<file path="src/rtl/sobel_pkg.sv">
// Widths shared by the Sobel radicand generator and the downstream square-root stage.
// RAD_W is the contract with the square-root stage; change both sides together.
package sobel_pkg;
  localparam int PIX_W     = 8;
  localparam int GRAD_W    = 11;
  localparam int SUM_W     = 22;
  localparam int RAD_W     = 16;
  localparam int RAD_SHIFT = 5;

  typedef logic [PIX_W-1:0] pix_t;
  typedef logic [RAD_W-1:0] rad_t;
endpackage

</file>
<file path="src/rtl/sobel_radicand_gen_if.sv">
// Pixel-in / radicand-out valid-ready handshakes of the Sobel radicand generator.
// master is the side feeding pixels and consuming radicands; slave is the generator.
interface sobel_radicand_gen_if;
  import sobel_pkg::*;

  logic pix_valid;
  logic pix_ready;
  pix_t pix_in;
  logic sof;
  logic rad_valid;
  logic rad_ready;
  rad_t rad_out;

  modport master (
    output pix_valid, pix_in, sof, rad_ready,
    input  pix_ready, rad_valid, rad_out
  );

  modport slave (
    input  pix_valid, pix_in, sof, rad_ready,
    output pix_ready, rad_valid, rad_out
  );
endinterface

</file>
<file path="src/rtl/sobel_line_buffer.sv">
// Two IMG_W-deep line stores holding rows r-1 and r-2, sharing one column index.
// Reads are combinational so the old contents are seen before the write at the edge.
module sobel_line_buffer
  import sobel_pkg::*;
#(
  parameter int IMG_W = 64
) (
  input  logic                     clk,
  input  logic                     we_i,
  input  logic [$clog2(IMG_W)-1:0] col_i,
  input  pix_t                     pix_i,
  output pix_t                     row1_o,
  output pix_t                     row2_o
);
  pix_t row1_mem [IMG_W];
  pix_t row2_mem [IMG_W];

  assign row1_o = row1_mem[col_i];
  assign row2_o = row2_mem[col_i];

  // Storage is deliberately unreset; row/col gating keeps stale data out of results.
  always_ff @(posedge clk) begin
    if (we_i) begin
      row1_mem[col_i] <= pix_i;
      row2_mem[col_i] <= row1_mem[col_i];
    end
  end
endmodule

</file>
<file path="src/rtl/sobel_radicand_gen.sv">
// 3x3 Sobel gradient magnitude radicand, (Gx^2+Gy^2)>>5, in a three-stage pipeline.
// Every stage moves only when the output slot is free or being consumed.
module sobel_radicand_gen
  import sobel_pkg::*;
#(
  parameter int IMG_W = 64
) (
  input  logic                clk,
  input  logic                rst_n,
  sobel_radicand_gen_if.slave bus
);
  localparam int              COL_W     = $clog2(IMG_W);
  localparam logic [COL_W-1:0] COL_LAST  = COL_W'(IMG_W - 1);
  localparam logic [COL_W-1:0] COL_FIRST = COL_W'(2);
  localparam logic [1:0]       ROW_SAT   = 2'd2;

  function automatic logic signed [GRAD_W-1:0] zx(input pix_t p);
    return $signed(GRAD_W'(p));
  endfunction

  // (b0 + 2*b1 + b2) - (a0 + 2*a1 + a2); fits 11 bits signed for 8-bit pixels.
  function automatic logic signed [GRAD_W-1:0] grad(input pix_t a0, a1, a2, b0, b1, b2);
    return (zx(b0) + (zx(b1) <<< 1) + zx(b2)) - (zx(a0) + (zx(a1) <<< 1) + zx(a2));
  endfunction

  function automatic logic [SUM_W-1:0] mag_sq(input logic signed [GRAD_W-1:0] gx, gy);
    logic signed [SUM_W-1:0] x, y;
    x = SUM_W'(gx);
    y = SUM_W'(gy);
    return x * x + y * y;
  endfunction

  // Plain truncation: the largest sum (2*1020^2) still lands within 16 bits.
  function automatic rad_t rad_trunc(input logic [SUM_W-1:0] s);
    return RAD_W'(s >> RAD_SHIFT);
  endfunction

  logic                     adv, accept;
  logic [COL_W-1:0]         col_q, col_d, col_eff;
  logic [1:0]               row_q, row_d, row_eff;
  pix_t                     lb_r1, lb_r2;
  pix_t                     win_p0_q [3][3];
  logic                     vld_p0_q, vld_p1_q, vld_p2_q;
  logic signed [GRAD_W-1:0] gx_p1_q, gy_p1_q;
  rad_t                     rad_p2_q;

  assign adv           = !vld_p2_q || bus.rad_ready;
  assign accept        = bus.pix_valid && adv;
  assign bus.pix_ready = adv;
  assign bus.rad_valid = vld_p2_q;
  assign bus.rad_out   = rad_p2_q;

  // sof forces the accepted pixel to (0,0) before any gating or indexing uses it.
  always_comb begin
    col_eff = bus.sof ? '0 : col_q;
    row_eff = bus.sof ? '0 : row_q;
    col_d   = col_q;
    row_d   = row_q;
    if (accept) begin
      col_d = col_eff + COL_W'(1);
      row_d = row_eff;
      if (col_eff == COL_LAST) begin
        col_d = '0;
        if (row_eff != ROW_SAT) row_d = row_eff + 2'd1;
      end
    end
  end

  always_ff @(posedge clk or negedge rst_n) begin
    if (!rst_n) begin
      col_q <= '0;
      row_q <= '0;
    end else begin
      col_q <= col_d;
      row_q <= row_d;
    end
  end

  sobel_line_buffer #(.IMG_W(IMG_W)) u_line_buffer (
    .clk    (clk),
    .we_i   (accept),
    .col_i  (col_eff),
    .pix_i  (bus.pix_in),
    .row1_o (lb_r1),
    .row2_o (lb_r2)
  );

  // S1: window capture
  always_ff @(posedge clk or negedge rst_n) begin
    if (!rst_n) begin
      for (int i = 0; i < 3; i++)
        for (int j = 0; j < 3; j++) win_p0_q[i][j] <= '0;
      vld_p0_q <= 1'b0;
    end else begin
      if (accept) begin
        for (int i = 0; i < 3; i++) begin
          win_p0_q[i][0] <= win_p0_q[i][1];
          win_p0_q[i][1] <= win_p0_q[i][2];
        end
        win_p0_q[0][2] <= lb_r2;
        win_p0_q[1][2] <= lb_r1;
        win_p0_q[2][2] <= bus.pix_in;
      end
      if (adv) vld_p0_q <= accept && (row_eff == ROW_SAT) && (col_eff >= COL_FIRST);
    end
  end

  // S2: gradients
  always_ff @(posedge clk or negedge rst_n) begin
    if (!rst_n) vld_p1_q <= 1'b0;
    else if (adv) vld_p1_q <= vld_p0_q;
  end

  always_ff @(posedge clk) begin
    if (adv && vld_p0_q) begin
      gx_p1_q <= grad(win_p0_q[0][0], win_p0_q[1][0], win_p0_q[2][0],
                      win_p0_q[0][2], win_p0_q[1][2], win_p0_q[2][2]);
      gy_p1_q <= grad(win_p0_q[0][0], win_p0_q[0][1], win_p0_q[0][2],
                      win_p0_q[2][0], win_p0_q[2][1], win_p0_q[2][2]);
    end
  end

  // S3: squares, sum, shift
  always_ff @(posedge clk or negedge rst_n) begin
    if (!rst_n) begin
      vld_p2_q <= 1'b0;
      rad_p2_q <= '0;
    end else if (adv) begin
      vld_p2_q <= vld_p1_q;
      if (vld_p1_q) rad_p2_q <= rad_trunc(mag_sq(gx_p1_q, gy_p1_q));
    end
  end
endmodule
</file>
<file path="src/flat_wrapper.sv">
// flat-port wrapper written by rule: the top's interface ports become plain ports
module sobel_radicand_gen_flat import sobel_pkg::*;
#(
  parameter int IMG_W = 64
)
  (clk, rst_n, bus_pix_valid, bus_pix_in, bus_sof, bus_rad_ready, bus_pix_ready, bus_rad_valid, bus_rad_out);
  sobel_radicand_gen_if bus_i ();
  input  logic clk;
  input  logic rst_n;
  input wire logic [$bits(bus_i.pix_valid)-1:0] bus_pix_valid;
  input wire logic [$bits(bus_i.pix_in)-1:0] bus_pix_in;
  input wire logic [$bits(bus_i.sof)-1:0] bus_sof;
  input wire logic [$bits(bus_i.rad_ready)-1:0] bus_rad_ready;
  output wire logic [$bits(bus_i.pix_ready)-1:0] bus_pix_ready;
  output wire logic [$bits(bus_i.rad_valid)-1:0] bus_rad_valid;
  output wire logic [$bits(bus_i.rad_out)-1:0] bus_rad_out;
  assign bus_i.pix_valid = bus_pix_valid;
  assign bus_i.pix_in = bus_pix_in;
  assign bus_i.sof = bus_sof;
  assign bus_i.rad_ready = bus_rad_ready;
  assign bus_pix_ready = bus_i.pix_ready;
  assign bus_rad_valid = bus_i.rad_valid;
  assign bus_rad_out = bus_i.rad_out;
  sobel_radicand_gen #(.IMG_W(IMG_W)) u_core (.clk(clk), .rst_n(rst_n), .bus(bus_i));
endmodule
</file>
<file path="config.mk">
export PLATFORM = ihp-sg13g2
export DESIGN_NAME = sobel_radicand_gen_flat
export DESIGN_NICKNAME = d
export VERILOG_FILES = /design/src/rtl/sobel_pkg.sv /design/src/rtl/sobel_radicand_gen_if.sv /design/src/rtl/sobel_line_buffer.sv /design/src/rtl/sobel_radicand_gen.sv /design/src/flat_wrapper.sv
export SDC_FILE = /design/constraint.sdc
export NUM_CORES = 2
export LEC_CHECK = 0
export ABC_AREA = 1
export BUFFER_PORTS_ARGS = -buffer_cell sg13g2_buf_2
export CAP_MARGIN = 0
export CORE_ASPECT_RATIO = 0.5
export CORE_MARGIN = 20
export CORE_UTILIZATION = 24
export DETAILED_ROUTE_END_ITERATION = 10
export GPL_TIMING_DRIVEN = 0
export MAX_ROUTING_LAYER = Metal4
export PLACE_DENSITY = 0.39
export SYNTH_ARGS = -nofsm -noshare
export SYNTH_HDL_FRONTEND = slang
export SYNTH_SLANG_ARGS = --single-unit
</file>
<file path="constraint.sdc">
create_clock -name clk -period 3.3 [get_ports clk]
set_input_delay 0.33 -clock clk [delete_from_list [all_inputs] [get_ports clk]]
set_output_delay 0.33 -clock clk [all_outputs]
set_load 0.01 [all_outputs]
</file>
# Word-level counts from Yosys, hierarchy flattened
# Memories as Yosys holds them, arrays and structs flattened. A register that Yosys moved wholly into a read port is not among the register bits.
# Index checks and enable logic that the tools add are counted.
# totals
elab_cells	52
mem_count	2
input_bits	13
out_inout_bits	18
reg_bits	113
ramBits	1024
# mem_list
memory	depth	width	rd	rd_clocked_by_memory_dff	write_ports	line	rtl
u_core.u_line_buffer.row1_mem	64	8	1	0	1	sobel_line_buffer.sv:15	pix_t row1_mem [IMG_W];
u_core.u_line_buffer.row2_mem	64	8	1	1	1	sobel_line_buffer.sv:16	pix_t row2_mem [IMG_W];
# op_classes
n_lt_le_gt_ge	1
add_sub_neg	13
eq_ne	3
n_reduce_logical	8
muxes	7
multipliers	2
# ops
cell	n
adder 11 x 9 -> 11 bit	4
multiplier 11 x 11 -> 21 bit	2
adder 8 x 9 -> 10 bit	4
subtractor 11 bit	2
adder 21 bit	1
2-to-1 mux 6 bit	2
adder 6 x 1 -> 6 bit, second input constant	1
equality test 6 bit, second input constant	1
>= comparator 6 x 2 -> 1 bit, second input constant	1
2-to-1 mux 2 bit	3
logical AND 1 bit	4
adder 2 x 1 -> 2 bit, second input constant	1
equality test 2 bit, second input constant	1
zero test 1 bit	2
2-to-1 mux 1 bit	2
!= test 2 bit, second input constant	1
AND reduction 2 bit	1
logical OR 1 bit	1

# Depth between registers and ports, before layout
# logic_depth
depth_word	5
mapped_depth	47
mapped_depth_nobuf	45

# Hierarchy
# Synthesis repeated with hierarchy kept, for this count alone.
# unflattened
hier_cells	8436
hier_area_um2	124785.6
# modules_own_cells
module	area_per_inst_um2	seq_area_each_um2	n_inst	cells_each
sobel_line_buffer	95086.4	50164.5	1	5898
sobel_radicand_gen	29699.2	5878.7	1	2538

# Worst setup path before layout
# No wires, ideal clock.
# synth_path
path_type	register to register
startpoint	register u_core.gy_p1_q[1]
endpoint	register u_core.rad_p2_q[15] (netlist: u_core.bus.rad_out[15])
setup_time_ps	117
t_arrival_ps	3204
t_required_ps	3183
path_stages_with_launch	37
path_buffers	4
path_slack_ps	-21
period_less_slack_ps	3321
path_cell_list	dfrbpq_1 -> buf_8 -> buf_8 -> inv_4 -> a21oi_1 -> buf_4 -> nand2_1 -> buf_4 -> xor2_1 -> xor2_1 -> xnor2_1 -> xor2_1 -> xor2_1 -> xor2_1 -> xor2_1 -> xor2_1 -> nand2_2 -> nand3_1 -> nand3_1 -> nand2_2 -> nand2_1 -> nand2_2 -> xnor2_1 -> nand2_2 -> nand3_1 -> nand3_1 -> nand2_2 -> nand3_1 -> nand2_2 -> nand3_1 -> nand2_2 -> nand2_2 -> nand2_2 -> nand2_1 -> nand2_2 -> nand3_1 -> nand2_2
# synth_via
elab_chain_len	2
# synth_lines
item	line	rtl
from (decl)	sobel_radicand_gen.sv:44	logic signed [GRAD_W-1:0] gx_p1_q, gy_p1_q;
from (signal assigned)	sobel_radicand_gen.sv:118	gy_p1_q <= grad(win_p0_q[0][0], win_p0_q[0][1], win_p0_q[0][2],
multiplier 11 x 11 -> 21 bit	sobel_radicand_gen.sv:30	return x * x + y * y;
adder 21 bit	sobel_radicand_gen.sv:30	
to (signal assigned)	sobel_radicand_gen.sv:130	if (vld_p1_q) rad_p2_q <= rad_trunc(mag_sq(gx_p1_q, gy_p1_q));
to (decl)	sobel_radicand_gen.sv:45	rad_t rad_p2_q;
# Every way passes these cells.
# A chain may end at the register's enable or synchronous reset.

# Final worst setup path
# layout_path
startpoint	register u_core.gy_p1_q[2]
endpoint	register u_core.rad_p2_q[15] (netlist: u_core.bus.rad_out[15])
# The elaborated chain is that of the path after synthesis.

==> summary by stage <==
Final layout
The share of the core filled with cells is 31.0%. The library cells used most frequently in the layout, excluding fill and tap cells, are sg13g2_nor2_1, sg13g2_a21oi_1, sg13g2_dfrbpq_1. The finished layout holds 9,651 standard cells, fillers aside. The leading cell type in the layout, fill and taps excluded is sg13g2_nor2_1. The post-route netlist has around a tenth of its cells at a drive strength greater than 1. The area added between synthesis and finish is 27.8%. At the end of the flow, the number of nets in the layout was ~9,600.

Setup path
The peak per-stage delay on the critical path is 200 ps. The kind of end point of the critical path is a register. At the worst endpoint, the required time is 3590 ps. In this run the worst setup path begins at u_core.gy_p1_q[2]. The number of buffers and inverters on the critical path is 5.

The dominant cell type by count on the critical path is sg13g2_xnor2_1. STA puts the critical path data arrival time at 4150 ps. Among cell families on the critical path, the largest total delay comes from simple AND/OR/NAND/NOR gates. The setup path with the least slack is of type reg2reg. The origin of the critical flop-to-flop path is u_core.gy_p1_q[2]. The worst setup path is launched from a register. In this run the worst path has a maximum fanout of 8.

Across all register-to-register paths, the minimum setup slack is -560 ps. The slowest stage cell on the critical path is sg13g2_dfrbpq_2.

Detailed routing
The remaining number of nets flagged by the antenna check after routing is 0. The wire length on Metal2 is between 200,000 and 250,000 µm. In the detailed route, the total length drawn on Metal4 is approximately 36,000 µm. The number of DRC markers in iteration 0 is 6,643. Dividing the detail-routed wire length by the instance count gives 56.4 µm. The number of vias in the routed layout is 64,000. In the routed design, unresolved DRC markers number 0.

The first-pass detailed-route iteration total is 5. Using the TritonRoute via totals, the vias-per-cell ratio works out to 6.63. For this block, the routed nets add up to 545,000 µm of wire. Wire segments on Metal3 add up to 280,000 µm in the final route.

Pwr
The power per standard cell area is ~330 nW/µm². The static leakage is 20,900 nW. The worst IR drop on VDD is 12,200 µV.

Clock tree
The insertion delay of the later-clocked pin in the worst-skew pair is 420 ps. The clock transition at the registers of the reported paths is 30 ps. The buffer cell driving the clock tree root is sg13g2_buf_16. The number of buffers on the longest clock path is 4.

The total CTS buffers is 184. The H-tree was split into 5 levels. TritonCTS built the clock tree. Clock tree synthesis found a total of between 1,000 and 1,500 sinks.

Timing
Setup violations remaining at the end of the flow were counted as 96. The slew at the pin with the worst max-slew slack is between 800 and 900 ps. The number of max-fanout violations in the final report came to 7.

In the final timing run, aggregate negative setup slack is -7910 ps. After layout, the worst path uses 117% of the clock period. Across all setup checks in the final design, the least slack found is -558 ps. The time the worst path needs with I/O delays and setup is 3860 ps. Timing would allow up to 0.259 GHz. Setup repair after global routing could not meet its margin everywhere. The worst-case clock skew is ~30 ps.

The final-report max-slew violation count came to 0. The number of hold violations in the final report is 0. In this run the tightest slew margin relative to its limit is 66.1%.

Job
Max-cap violations in this run came to 0.

Floorplan
The area enclosed by the die boundary is 530,000 µm². The number of ports placed on the die boundary is 31. The core region area is 465,000 µm². The number of core rows is 127. The horizontal die dimension is 1010 µm. The initial core utilization is around a quarter. Tap insertion was completed with 0 tapcells. In this run the vertical extent of the chip is 525 µm.

Global routing
The maximum number of pins on one net before global-route repair is 9. The first global-routing pass estimated approximately 690,000 µm of wire. Global routing used 17.6% of the available tracks. The total overflow left after global routing is 0. The via count of the first global-routing pass is 60,500. The number of antenna violations at the first check in global routing is 35.

Synthesis
In the post-synthesis netlist, the biggest area contributors are sg13g2_dfrbpq_1, sg13g2_a21oi_1, sg13g2_nor2_1, sg13g2_xnor2_1, sg13g2_a22oi_1. Of all cell types, the one taking the most synthesized area is sg13g2_dfrbpq_1. Sequential cells were found to cover 49.7% of the synthesized design area. In the synthesized netlist the dominant register cell turns out to be sg13g2_dfrbpq_1. Averaged over all synthesized cells, the footprint is 15.0 µm². In this run, distinct cell masters in the synthesized netlist total 37. After synthesis the netlist holds a flip-flop and latch count of 1,144. Summed over its instances, the top area cell type makes up ~50% of the synthesized netlist area. For this run, the number of Yosys warnings is 1.

The summed instance area of the synthesized netlist is 113,000 µm². Synthesis produced 7,504 cells.

Place
Buffers placed on the I/O ports in this run total 23. The wire-length estimate of the detail-placed layout is 426,000 µm. Routability-driven placement finished with a final weighted congestion of 0.633. The number of placed instances, taps included is 9,111.

Hold path
The classification of the worst-slack hold path is in2reg. The hold path startpoint is bus_rad_ready.

Status
The flow ran to the end, but the final reports show violations. The final reports fail on fanout limit, setup timing.
## kinds of logic (layout without fill, tap and decap cells)
logic type / count (synthesis) / in the layout / share of synthesized area, %
XOR/XNOR: 495 / 495 / 6.37
AO/OA/AOI/OAI: 2231 / 2231 / 18.7
flip-flops: 1144 / 1144 / 49.7
buffers and inverters: 1063 / 2130 / 7.01
other: 1 / 1081 / 0.00643
AND/OR/NAND/NOR: 2537 / 2537 / 17.7
multiplexers: 33 / 33 / 0.531
## cells in the mapped netlist (187+ instances only)
library cell	number
sg13g2_a22oi_1	411
sg13g2_a21oi_1	1289
sg13g2_buf_1	614
sg13g2_xnor2_1	308
sg13g2_nand3_1	225
sg13g2_dfrbpq_1	1144
sg13g2_xor2_1	187
sg13g2_o21ai_1	490
sg13g2_nand2_1	541
sg13g2_inv_1	376
sg13g2_nand2b_1	193
sg13g2_nor2_1	1313
## routing by layer
layer   vias to the layer above  global-route usage [%]  part of all wire (%)
Metal4                        0                   0.381                   6.6
Metal2                    31600                    27.0                    42
Metal3                     3167                    23.9                    51
Metal5                        -                       -                     0
Metal1                    29200                       -                     -
## where the power goes
part	total, mW	internal, mW	switching [mW]
clock	14.0	8.87	5.08
sequential	21.1	20.6	0.540
combinational	12.5	4.53	7.99
## metrics by stage
stage / worst slack, ps / area (µm²) / power (mW) / hold slack, ps
after CTS: -521 / 140000 / 46.5 / 44.6
after floorplan: 1.02 / 120000 / 27.1 / 257
after detailed placement: -5260 / 125000 / 32.0 / 278
after global placement: -4450 / 121000 / 31.3 / 271
final: -558 / 144000 / 47.6 / 239
after global routing: -934 / 144000 / 49.0 / 129
## worst paths after layout
| kind | end | cells after the start |
|---|---|---|
| worst min register to register | u_core.win_p0_q[37] | 2 |
| worst min-delay path | u_core.vld_p0_q | 4 |
| min in group asynchronous | u_core.win_p0_q[51] | 2 |
| worst max register to register | u_core.bus.rad_out[15] | 37 |
| max in group asynchronous | u_core.win_p0_q[32] | 6 |
| worst max-delay path | u_core.bus.rad_out[15] | 37 |
## registers in the layout, summed over array words and instances (netlist names)
signal	cells
u_core.u_line_buffer.row1_mem	512
u_core.u_line_buffer.row2_mem	512
u_core.win_p0_q	72
u_core.bus.rad_out	16
u_core.gy_p1_q	11
u_core.gx_p1_q	10
u_core.col_q	6
u_core.row_q	2
u_core.bus.rad_valid	1
u_core.vld_p0_q	1
u_core.vld_p1_q	1
## final cells by class
class                           instances  area, µm²
Sequential cell                      1144      56100
Clock buffer                          201       9120
Inverter                              393       2300
Fill cell                           31000     321000
Multi-Input combinational cell       5296      49400
Buffer                                653       8500
Tie cell                             1045       7580
Timing Repair Buffer                  883      11100
Antenna cell                           36        196
## tightest hold or removal path, cell delays in order
cell and delay (ps):
sg13g2_buf_2 50, sg13g2_nor2b_1 50, sg13g2_inv_1 100, sg13g2_o21ai_1 70
## repair_timing
item / 4_1_cts / 5_1_grt
endpoints found under the setup margin: 925 / 503
hold buffers: 1 / 0
hold endpoints to repair: 2 / 0
resized for setup: 902 / 374
setup buffers: 211 / 136
pin swaps: 149 / 221
Power figures use the tool's default switching activity.
